$ cat config.mk
export PLATFORM = asap7
export DESIGN_NAME = cpu_stack_wb
export DESIGN_NICKNAME = d
export VERILOG_FILES = /design/src/rtl/cpu_stack_wb_pkg.sv /design/src/rtl/cpu_stack_regs.sv /design/src/rtl/cpu_stack_wb.sv
export SDC_FILE = /design/constraint.sdc
export NUM_CORES = 2
export LEC_CHECK = 0
export ABC_AREA = 1
export BUFFER_PORTS_ARGS = -buffer_cell BUFx4_ASAP7_75t_R
export CAP_MARGIN = 20
export CORE_MARGIN = 1.2
export CORE_UTILIZATION = 25
export CORNER = TC
export CTS_BUF_LIST = BUFx8_ASAP7_75t_R
export CTS_CLUSTER_DIAMETER = 30
export DETAILED_ROUTE_END_ITERATION = 16
export PLACE_DENSITY = 0.45
export SYNTH_ARGS = -nofsm -noshare
export SYNTH_HDL_FRONTEND = slang
export SYNTH_SLANG_ARGS = --single-unit
$ cat constraint.sdc
# times in ps, capacitances in fF
create_clock -name clk -period 750 [get_ports clk]
set_clock_uncertainty 15 [all_clocks]
set_input_delay 112.5 -clock clk [delete_from_list [all_inputs] [get_ports clk]]
set_output_delay 112.5 -clock clk [all_outputs]
set_load 2 [all_outputs]
$ cat src/rtl/cpu_stack_wb_pkg.sv
// rtl/cpu_stack_wb_pkg.sv - shared opcode macros and stack constants for the writeback stage
// Push-select encodings live in the shared opcode macros; the package mirrors the ones used here.

`ifndef UC_PUSHNONE
`define UC_PUSHNONE 3'd0
`endif
`ifndef UC_PUSHALU
`define UC_PUSHALU 3'd1
`endif
`ifndef ST_ENTRY_W
`define ST_ENTRY_W 35
`endif

package cpu_stack_wb_pkg;

  localparam int ST_W = `ST_ENTRY_W;
  localparam logic [2:0] UC_PUSHNONE = `UC_PUSHNONE;

  function automatic logic is_push(input logic [2:0] sel);
    return sel != UC_PUSHNONE;
  endfunction

endpackage

$ cat src/rtl/cpu_stack_regs.sv
// rtl/cpu_stack_regs.sv - operand stack array with TOS/NOS combinational read ports
// Contents are never reset; the read ports mask to zero when sp is too shallow.

module cpu_stack_regs #(
  parameter int DEPTH = 64,
  parameter int SP_W  = 11,
  parameter int W     = 35,
  localparam int IDX_W = $clog2(DEPTH)
) (
  input  logic             clk,
  input  logic [SP_W-1:0]  sp,
  input  logic             we,
  input  logic [IDX_W-1:0] waddr,
  input  logic [W-1:0]     wdata,
  output logic [W-1:0]     tos0,
  output logic [W-1:0]     tos1
);

  logic [W-1:0] mem [DEPTH];

  always_ff @(posedge clk) begin
    if (we) begin
      mem[waddr] <= wdata;
    end
  end

  always_comb begin
    tos0 = '0;
    tos1 = '0;
    if (sp >= SP_W'(1)) begin
      tos0 = mem[IDX_W'(sp - SP_W'(1))];
    end
    if (sp >= SP_W'(2)) begin
      tos1 = mem[IDX_W'(sp - SP_W'(2))];
    end
  end

endmodule

$ cat src/rtl/cpu_stack_wb.sv
// rtl/cpu_stack_wb.sv - stack CPU writeback: stack commit, branch redirect, sticky stack fault
// Optional high-water mark tracking is enabled with CPU_STACK_HWM_EN.

module cpu_stack_wb
  import cpu_stack_wb_pkg::*;
#(
  parameter int DEPTH = 64,
  parameter int SP_W  = 11
) (
  input  logic            clk,
  input  logic            rst_b,
  input  logic            valid_4a,
  input  logic [2:0]      c__to_push_4a,
  input  logic [34:0]     st__to_push_4a,
  input  logic [10:0]     st__to_pop_4a,
  input  logic            kill_4a,
  input  logic [31:0]     branch_target_4a,
  input  logic [31:0]     pc_4a,
  output logic [34:0]     st__tos0,
  output logic [34:0]     st__tos1,
  output logic [SP_W-1:0] st__sp,
  output logic            redirect_5a,
  output logic [31:0]     redirect_pc_5a,
  output logic            fault_5a,
  output logic [31:0]     fault_pc_5a,
  output logic [SP_W-1:0] st__hwm
);

  localparam int IDX_W = $clog2(DEPTH);
  // One bit wider than both sp and the pop count so the subtraction never wraps silently.
  localparam int AW = ((SP_W > 11) ? SP_W : 11) + 1;

  logic [SP_W-1:0] sp_q;
  logic            push;
  logic [AW-1:0]   base_x;
  logic [AW-1:0]   next_x;
  logic            underflow;
  logic            overflow;
  logic            live;
  logic            commit;
  logic            fault_evt;
  logic            redir_take;

  always_comb begin
    push       = is_push(c__to_push_4a);
    base_x     = AW'(sp_q) - AW'(st__to_pop_4a);
    next_x     = base_x + AW'(push);
    underflow  = AW'(st__to_pop_4a) > AW'(sp_q);
    overflow   = !underflow && (next_x > AW'(DEPTH));
    live       = valid_4a && !fault_5a;
    commit     = live && !underflow && !overflow;
    fault_evt  = live && (underflow || overflow);
    redir_take = live && kill_4a;
  end

  always_ff @(posedge clk or negedge rst_b) begin
    if (!rst_b) begin
      sp_q           <= '0;
      fault_5a       <= 1'b0;
      fault_pc_5a    <= '0;
      redirect_5a    <= 1'b0;
      redirect_pc_5a <= '0;
    end else begin
      redirect_5a <= redir_take;
      if (redir_take) begin
        redirect_pc_5a <= branch_target_4a;
      end
      if (commit) begin
        sp_q <= next_x[SP_W-1:0];
      end
      if (fault_evt) begin
        fault_5a    <= 1'b1;
        fault_pc_5a <= pc_4a;
      end
    end
  end

  cpu_stack_regs #(
    .DEPTH (DEPTH),
    .SP_W  (SP_W),
    .W     (ST_W)
  ) u_regs (
    .clk   (clk),
    .sp    (sp_q),
    .we    (commit && push),
    .waddr (IDX_W'(base_x)),
    .wdata (st__to_push_4a),
    .tos0  (st__tos0),
    .tos1  (st__tos1)
  );

  assign st__sp = sp_q;

`ifdef CPU_STACK_HWM_EN
  logic [SP_W-1:0] hwm_q;

  always_ff @(posedge clk or negedge rst_b) begin
    if (!rst_b) begin
      hwm_q <= '0;
    end else if (commit && (next_x > AW'(hwm_q))) begin
      hwm_q <= next_x[SP_W-1:0];
    end
  end

  assign st__hwm = hwm_q;
`else
  assign st__hwm = '0;
`endif

endmodule
# Word level (Yosys, flattened, before mapping)
# Memory sizes are Yosys's and may differ from the RTL's.
# Index checks and enable logic that the tools add are counted.
dict set report totals {
  ff_bits 77
  mem_bits_ro 0
  input_bits 117
  latchBits 0
  ram_bits 2240
  mem_count 1
}
# memory depth width read_ports rd_ports_with_merged_regs wr line_no
set memory_table {}
lappend memory_table {u_regs.mem 64 35 2 0 1 cpu_stack_regs.sv:19} ;# logic [W-1:0] mem [DEPTH];
dict set report classes {
  n_shift 0
  mux 4
  order_cmp 4
  bitwise 0
  n_div 0
  multipliers 0
  add_sub_neg 4
  eq_ne 0
  reduce_logical 12
}
# op count
set op_table {}
lappend op_table {{$mux W35} 2}
lappend op_table {{$add A12 B1 Y12} 1}
lappend op_table {{$gt A12 B7 Y1 const B} 1}
lappend op_table {{$sub A11 B11 Y12} 1}
lappend op_table {{$ge A11 B1 Y1 const B} 1}
lappend op_table {{$ge A11 B2 Y1 const B} 1}
lappend op_table {{$gt A11 B11 Y1} 1}
lappend op_table {{$logic_and A1 B1 Y1} 7}
lappend op_table {{$sub A6 B1 Y6 const B} 1}
lappend op_table {{$sub A6 B2 Y6 const B} 1}
lappend op_table {{$logic_not A1 Y1} 3}
lappend op_table {{$reduce_bool A3 Y1} 1}
lappend op_table {{$mux W1} 2}
lappend op_table {{$logic_or A1 B1 Y1} 1}

# Logic depth before layout (Yosys ltp)
dict set report depth {
  depth_word 9
  depth_mapped 24
  mapped_depth_nobuf 15
}

# Hierarchy
# A second synthesis with hierarchy kept.
dict set report unflattened {
  cells_unflattened 18393
  area_unflattened_um2 2184.653
}
# module area_each_um2 cells_each instances
set modules_own_cells {}
lappend modules_own_cells {cpu_stack_regs 2115.339 17869 1}
lappend modules_own_cells {cpu_stack_wb 69.313 524 1}

# Least setup slack after synthesis
# Ideal clock, no wire load.
dict set report synth_timing {
  path_kind {flip-flop to flip-flop}
  from {register sp_q[1] (netlist: st__sp[1])}
  to {memory u_regs.mem[27][0]}
  t_arrival_ps 701.4
  stages_incl_launch_ff 25
  required_time_ps 714.3
  synth_period_minus_slack_ps 737.1
  slack_ps 12.9
  path_cell_list {DFFASRHQNx1 > BUFx2 > INVx1 > BUFx2 > BUFx2 > BUFx2 > BUFx2 > BUFx2 > FAx1 > BUFx2 > INVx1 > NAND3x1 > NOR2x1 > OAI21x1 > NOR2x1 > NOR2x1 > NAND2x1 > NAND2x1 > NAND3x2 > NOR3x1 > BUFx2 > BUFx3 > BUFx2 > NAND3x1 > NAND2x1}
}
dict set report synth_between {
  elab_chain_cells 9
}
# element line_no
set synth_rtl {}
lappend synth_rtl {{start: declaration} cpu_stack_wb.sv:33} ;# logic [SP_W-1:0] sp_q;
lappend synth_rtl {{start signal: assignment} cpu_stack_wb.sv:69} ;# sp_q <= next_x[SP_W-1:0];
lappend synth_rtl {{$sub A11 B11 Y12} cpu_stack_wb.sv:46} ;# base_x = AW'(sp_q) - AW'(st__to_pop_4a);
lappend synth_rtl {{$add A12 B1 Y12} cpu_stack_wb.sv:47} ;# next_x = base_x + AW'(push);
lappend synth_rtl {{$gt A12 B7 Y1} cpu_stack_wb.sv:49} ;# overflow = !underflow && (next_x > AW'(DEPTH));
lappend synth_rtl {{$logic_and A1 B1 Y1} cpu_stack_wb.sv:49}
lappend synth_rtl {{$logic_not A1 Y1} cpu_stack_wb.sv:51} ;# commit = live && !underflow && !overflow;
lappend synth_rtl {{$logic_and A1 B1 Y1} cpu_stack_wb.sv:51}
lappend synth_rtl {{$logic_and A1 B1 Y1} cpu_stack_wb.sv:85} ;# .we (commit && push),
lappend synth_rtl {{$mux W1} cpu_stack_regs.sv:22} ;# if (we) begin
lappend synth_rtl {{$mux W1 (implied by the code)} cpu_stack_regs.sv:23} ;# mem[waddr] <= wdata;
lappend synth_rtl {{end: declaration} cpu_stack_regs.sv:19}
# Several ways; a longest one is shown, not always the timed one.

# Final worst setup path
dict set report layout_timing {
  from {register sp_q[0] (netlist: st__sp[0])}
  to {output st__tos0[5]}
}
dict set report layout_between {
  elab_chain_cells 3
}
# element line_no
set layout_rtl {}
lappend layout_rtl {{$sub A6 B1 Y6} cpu_stack_regs.sv:31} ;# tos0 = mem[IDX_W'(sp - SP_W'(1))];
lappend layout_rtl {{$mem_v2 Z64 W35} -}
lappend layout_rtl {{$mux W35 (*)} cpu_stack_regs.sv:30} ;# if (sp >= SP_W'(1)) begin
lappend layout_rtl {{end: declaration} cpu_stack_wb.sv:19} ;# output logic [34:0] st__tos0,
# Mark *: on every way between the ends. The rest lies on a longest branch, timed or not.

==> results.cfg <==
[worst_setup_path]
critical_path.most_common_cell = BUFx6f
required_ps = 623
timing.rr.start = st__sp[0]$_DFFE_PN0P_
crit_chain = BUFx3, BUFx12f, INVx8, BUFx6f, BUFx16f, BUFx6f, BUFx16f, OA21x2, INVx1, AO32x1, OA211x2, OR3x1, NAND2x2, OAI21x1, BUFx6f, AOI21x1, BUFx4f
crit_path_end_kind = output port
start_kind = flop
worstPathMaxFanout = 43
slowest_delay_ps = 83
reg2reg_slack_ps = 3
reg2reg_to = u_regs.mem[63][27]$_DFFE_PP_
crit_type = flop to output port
critical_path_arrival_ps = 702
startpoint = st__sp[0]$_DFFE_PN0P_
slowest_stage = DFFASRHQNx1
rr_worst_depth = 19

[global_routing]
grt_first_pass_wirelength_mm = 137
m2_usage_pct = 27.8
use_m3_pct = 24.1
use_m4_pct = 4.62
grt_overflow = 0
top_usage_layer = M2
grt_max_degree = 84
track_usage_pct = 12.1
grt_pass1_vias = 165000

[drt]
drcViolationCount = 0
first_iter_violations = 3740
routedWlPerCell_um = 4.93
viasPerCell = 9.48
dr.pass1.iters = 8
vias = 206000
ant_nets = 0
wl_mm = 107

[timing]
finalMaxSlewViolations = 0
rsz0062_at_grt = true
fmax_mhz = 1210
tightest_slew_ps = 289
whs_ps = 43.0
hold_viol_final = 0
layout_min_cycle_time_ps = 829
maxSlewHeadroom_pct = 9.82
finalSetupTns_ps = -4020
fin_crit_sh_pct = 111
worst_slack_ps = -79.3
finalSetupViolCount = 70

[power_and_ir_drop]
ir_drop_mv = 1.78
power.switching_w = 0.00191
power_frac_seq_pct = 49.1
combPwrFrac_pct = 6.1
p_per_area_mw_per_mm2 = 2830
intPower_w = 0.00554
power.leakage_nw = 2830
power_frac_clock_pct = 44.8
power_w = 0.00746
swShare_pct = 25.6

[finish]
n_antenna_cell = 0
nNetsFinal = 20400
layout-drive-gt1-share_pct = 20.3
syn2layout_area_growth_pct = 10.2

[floorplan]
pin_count = 275
die_w_um = 100
die_h_um = 100
start_util_pct = 25.1
rows = 361
core_sq_mm = 0.00953
dieArea_sq_mm = 0.0100

[logic_synthesis]
ys_ff_latch = 2317
yosysWarnings = 1
synth_area_sq_mm = 0.00239
synth_cell_types = 45
synth.area.top_cells = DFFHQNx1 (27%), NAND3x1 (15%), OAI21x1 (11%)
seq_area_frac_synth_pct = 28.5
synth_top_cell_area_share_pct = 27.3
synth_top_cell_by_area = DFFHQNx1
synthCells = 19700
syn_area_per_cell_sq_um = 0.122

[cts]
clk_pin_slew_ps = 16
numCtsBuffers = 320
clk_latency_ps = 147
htree_levels = 5
cts_tree = done
cts.sinks = 2317
root_buffer = BUFx8
clk_path_buf_depth = 4

[worst_hold_path]
hold_end = u_regs.mem[7][32]$_DFFE_PP_
min_path_cells = 4
hp-start = st__to_push_4a[32]
hold_path.class = input pin to flop

[placed_design]
dp_hpwl_mm = 69.3
pre_cts_ws_ps = 0.202
io_buffer_count = 263
routabilityCongestion = 0.607

[run]
cap_viol_max_count = 0

[run_status]
status = finished, violations left
violations = negative setup slack
[synthesized netlist by cell type]
| library cell | instances |
|---|---|
| AND5x1 | 1 |
| OA21x2 | 748 |
| OAI21x1 | 2340 |
| INVx1 | 2441 |
| OR4x1 | 46 |
| NOR3x2 | 2 |
| BUFx3 | 307 |
| TIEHIx1 | 1 |
| OR5x1 | 1 |
| AND3x1 | 261 |
| AND2x2 | 86 |
| NOR2x1 | 365 |
| BUFx4f | 55 |
| NOR3x1 | 5 |
| BUFx2 | 1649 |
| NAND2x2 | 1 |
| OR3x1 | 215 |
| BUFx6f | 33 |
| NAND3x2 | 2 |
| OA221x2 | 2 |
| AOI221x1 | 58 |
| AND4x1 | 27 |
| FAx1 | 1 |
| TIELOx1 | 1 |
| OAI22x1 | 18 |
| AOI211x1 | 27 |
| OA211x2 | 319 |
| OR2x2 | 2 |
| BUFx5 | 40 |
| OA22x2 | 19 |
| NAND3x1 | 2249 |
| AO21x1 | 2182 |
| AO22x1 | 316 |
| NAND2x1 | 2625 |
| AO221x1 | 209 |
| INVx2 | 24 |
| AOI21x1 | 243 |
| AO32x1 | 93 |
| DFFASRHQNx1 | 77 |
| BUFx4 | 19 |
| XNOR2x2 | 10 |
| AOI22x1 | 279 |
| NOR2x2 | 2 |
| DFFHQNx1 | 2240 |
| XOR2x2 | 18 |
[kinds of logic (layout without fill, tap and decap cells)]
logic type | after synthesis | count (layout) | synth area share [%]
simple gates | 5890 | 5890 | 28.5
other cells | 2 | 88 | 0.00365
xor+xnor | 28 | 28 | 0.188
fa+ha+maj | 1 | 1 | 0.00853
buf+inv | 4568 | 5295 | 11.4
compound gates | 6853 | 6853 | 31.4
flops | 2317 | 2317 | 28.5
[worst max-delay path by stage]
stage | end | slack (ps)
3_3_place_gp | u_regs.mem[41][10]$_DFFE_PP_ | -0.6
6_report | st__tos0[5] | -79
2_1_floorplan | u_regs.mem[27][0]$_DFFE_PP_ | 13
3_5_place_dp | u_regs.mem[33][30]$_DFFE_PP_ | 0.2
5_1_grt | st__tos0[21] | -105
4_1_cts | st__tos0[21] | -103
[state kept, by name (all words and copies together) (netlist names)]
signal          count
fault_5a            1
redirect_pc_5a     32
fault_pc_5a        32
redirect_5a         1
u_regs.mem       2240
st__sp             11
[layout by cell type (no fill, tap or decap), types with 23 or more instances in the layout]
master       synthesis  routed
OA211x2            319     319
NAND2x1           2625    2609
AOI211x1            27      27
AO221x1            209     202
INVx2               24      83
DFFHQNx1          2240    2240
AO21x2               0      60
AND2x2              86      80
AND3x4               0      27
OR4x1               46      46
OR3x1              215     199
OAI21x1           2340    2340
AO22x1             316     306
AND4x1              27      25
OA21x2             748     748
AOI22x1            279     279
TIEHIx1              1      77
BUFx2             1649     371
BUFx16f              0      23
AOI221x1            58      58
BUFx12f              0     209
BUFx4               19     215
BUFx3              307     784
AO32x1              93      93
AO21x1            2182    2122
INVx1             2441    2511
DFFASRHQNx1         77      77
AOI21x1            243     243
NOR2x1             365     353
BUFx4f              55      77
BUFx8                0     402
AND3x1             261     221
NAND3x1           2249    2247
BUFx10               0      55
BUFx6f              33     525
[worst max-delay path, delay by kind of cell (launching register included)]
family / cells / cell delay, ps
simple gates: 2 / 57
buf+inv: 10 / 211
flops: 1 / 83
compound gates: 5 / 140
[power groups by stage]
stage          Combinational (W)  Clock (W)  Sequential [W]
2_1_floorplan           0.000267          0         0.00378
3_3_place_gp            0.000405          0         0.00378
3_5_place_dp            0.000405          0         0.00378
4_1_cts                 0.000444    0.00333         0.00366
5_1_grt                 0.000459    0.00348         0.00366
6_report                0.000452    0.00334         0.00366
[repair_timing]
action,4_1_cts,5_1_grt
hold buffers,372,0
setup endpoints to repair,70,192
pin swaps,213,277
setup buffers,162,191
cloned,37,27
endpoints found under the hold margin,434,0
[metal layers]
metal,vias to the layer above,wire (um)
M3,15600,50300
M5,16,3250
M7,-,14
M6,6,3
M1,67200,-
M2,122000,40100
M4,1438,13600
[per-stage QoR]
step / area (sq um) / instances / util [%]
after floorplan: 2400 / 19700 / -
after global placement: 2450 / 20400 / 25.7
after detailed placement: 2450 / 20400 / 25.7
after CTS: 2600 / 21500 / 27.3
after global routing: 2640 / 21700 / 27.7
final: 2640 / 21700 / 27.7
[layout make-up]
cell class	count	area, sq um
tap	1266	36.9
inverter	2465	110
timing repair buffer	2283	282
clock inverter	160	9.35
clock buffer	386	67.5
fill	43200	6890
sequential	2317	682
tie	88	3.85
multi-input combinational	12800	1450
timing repair inverter	1	0.117
Note: power is estimated with default switching activity, not from simulation.
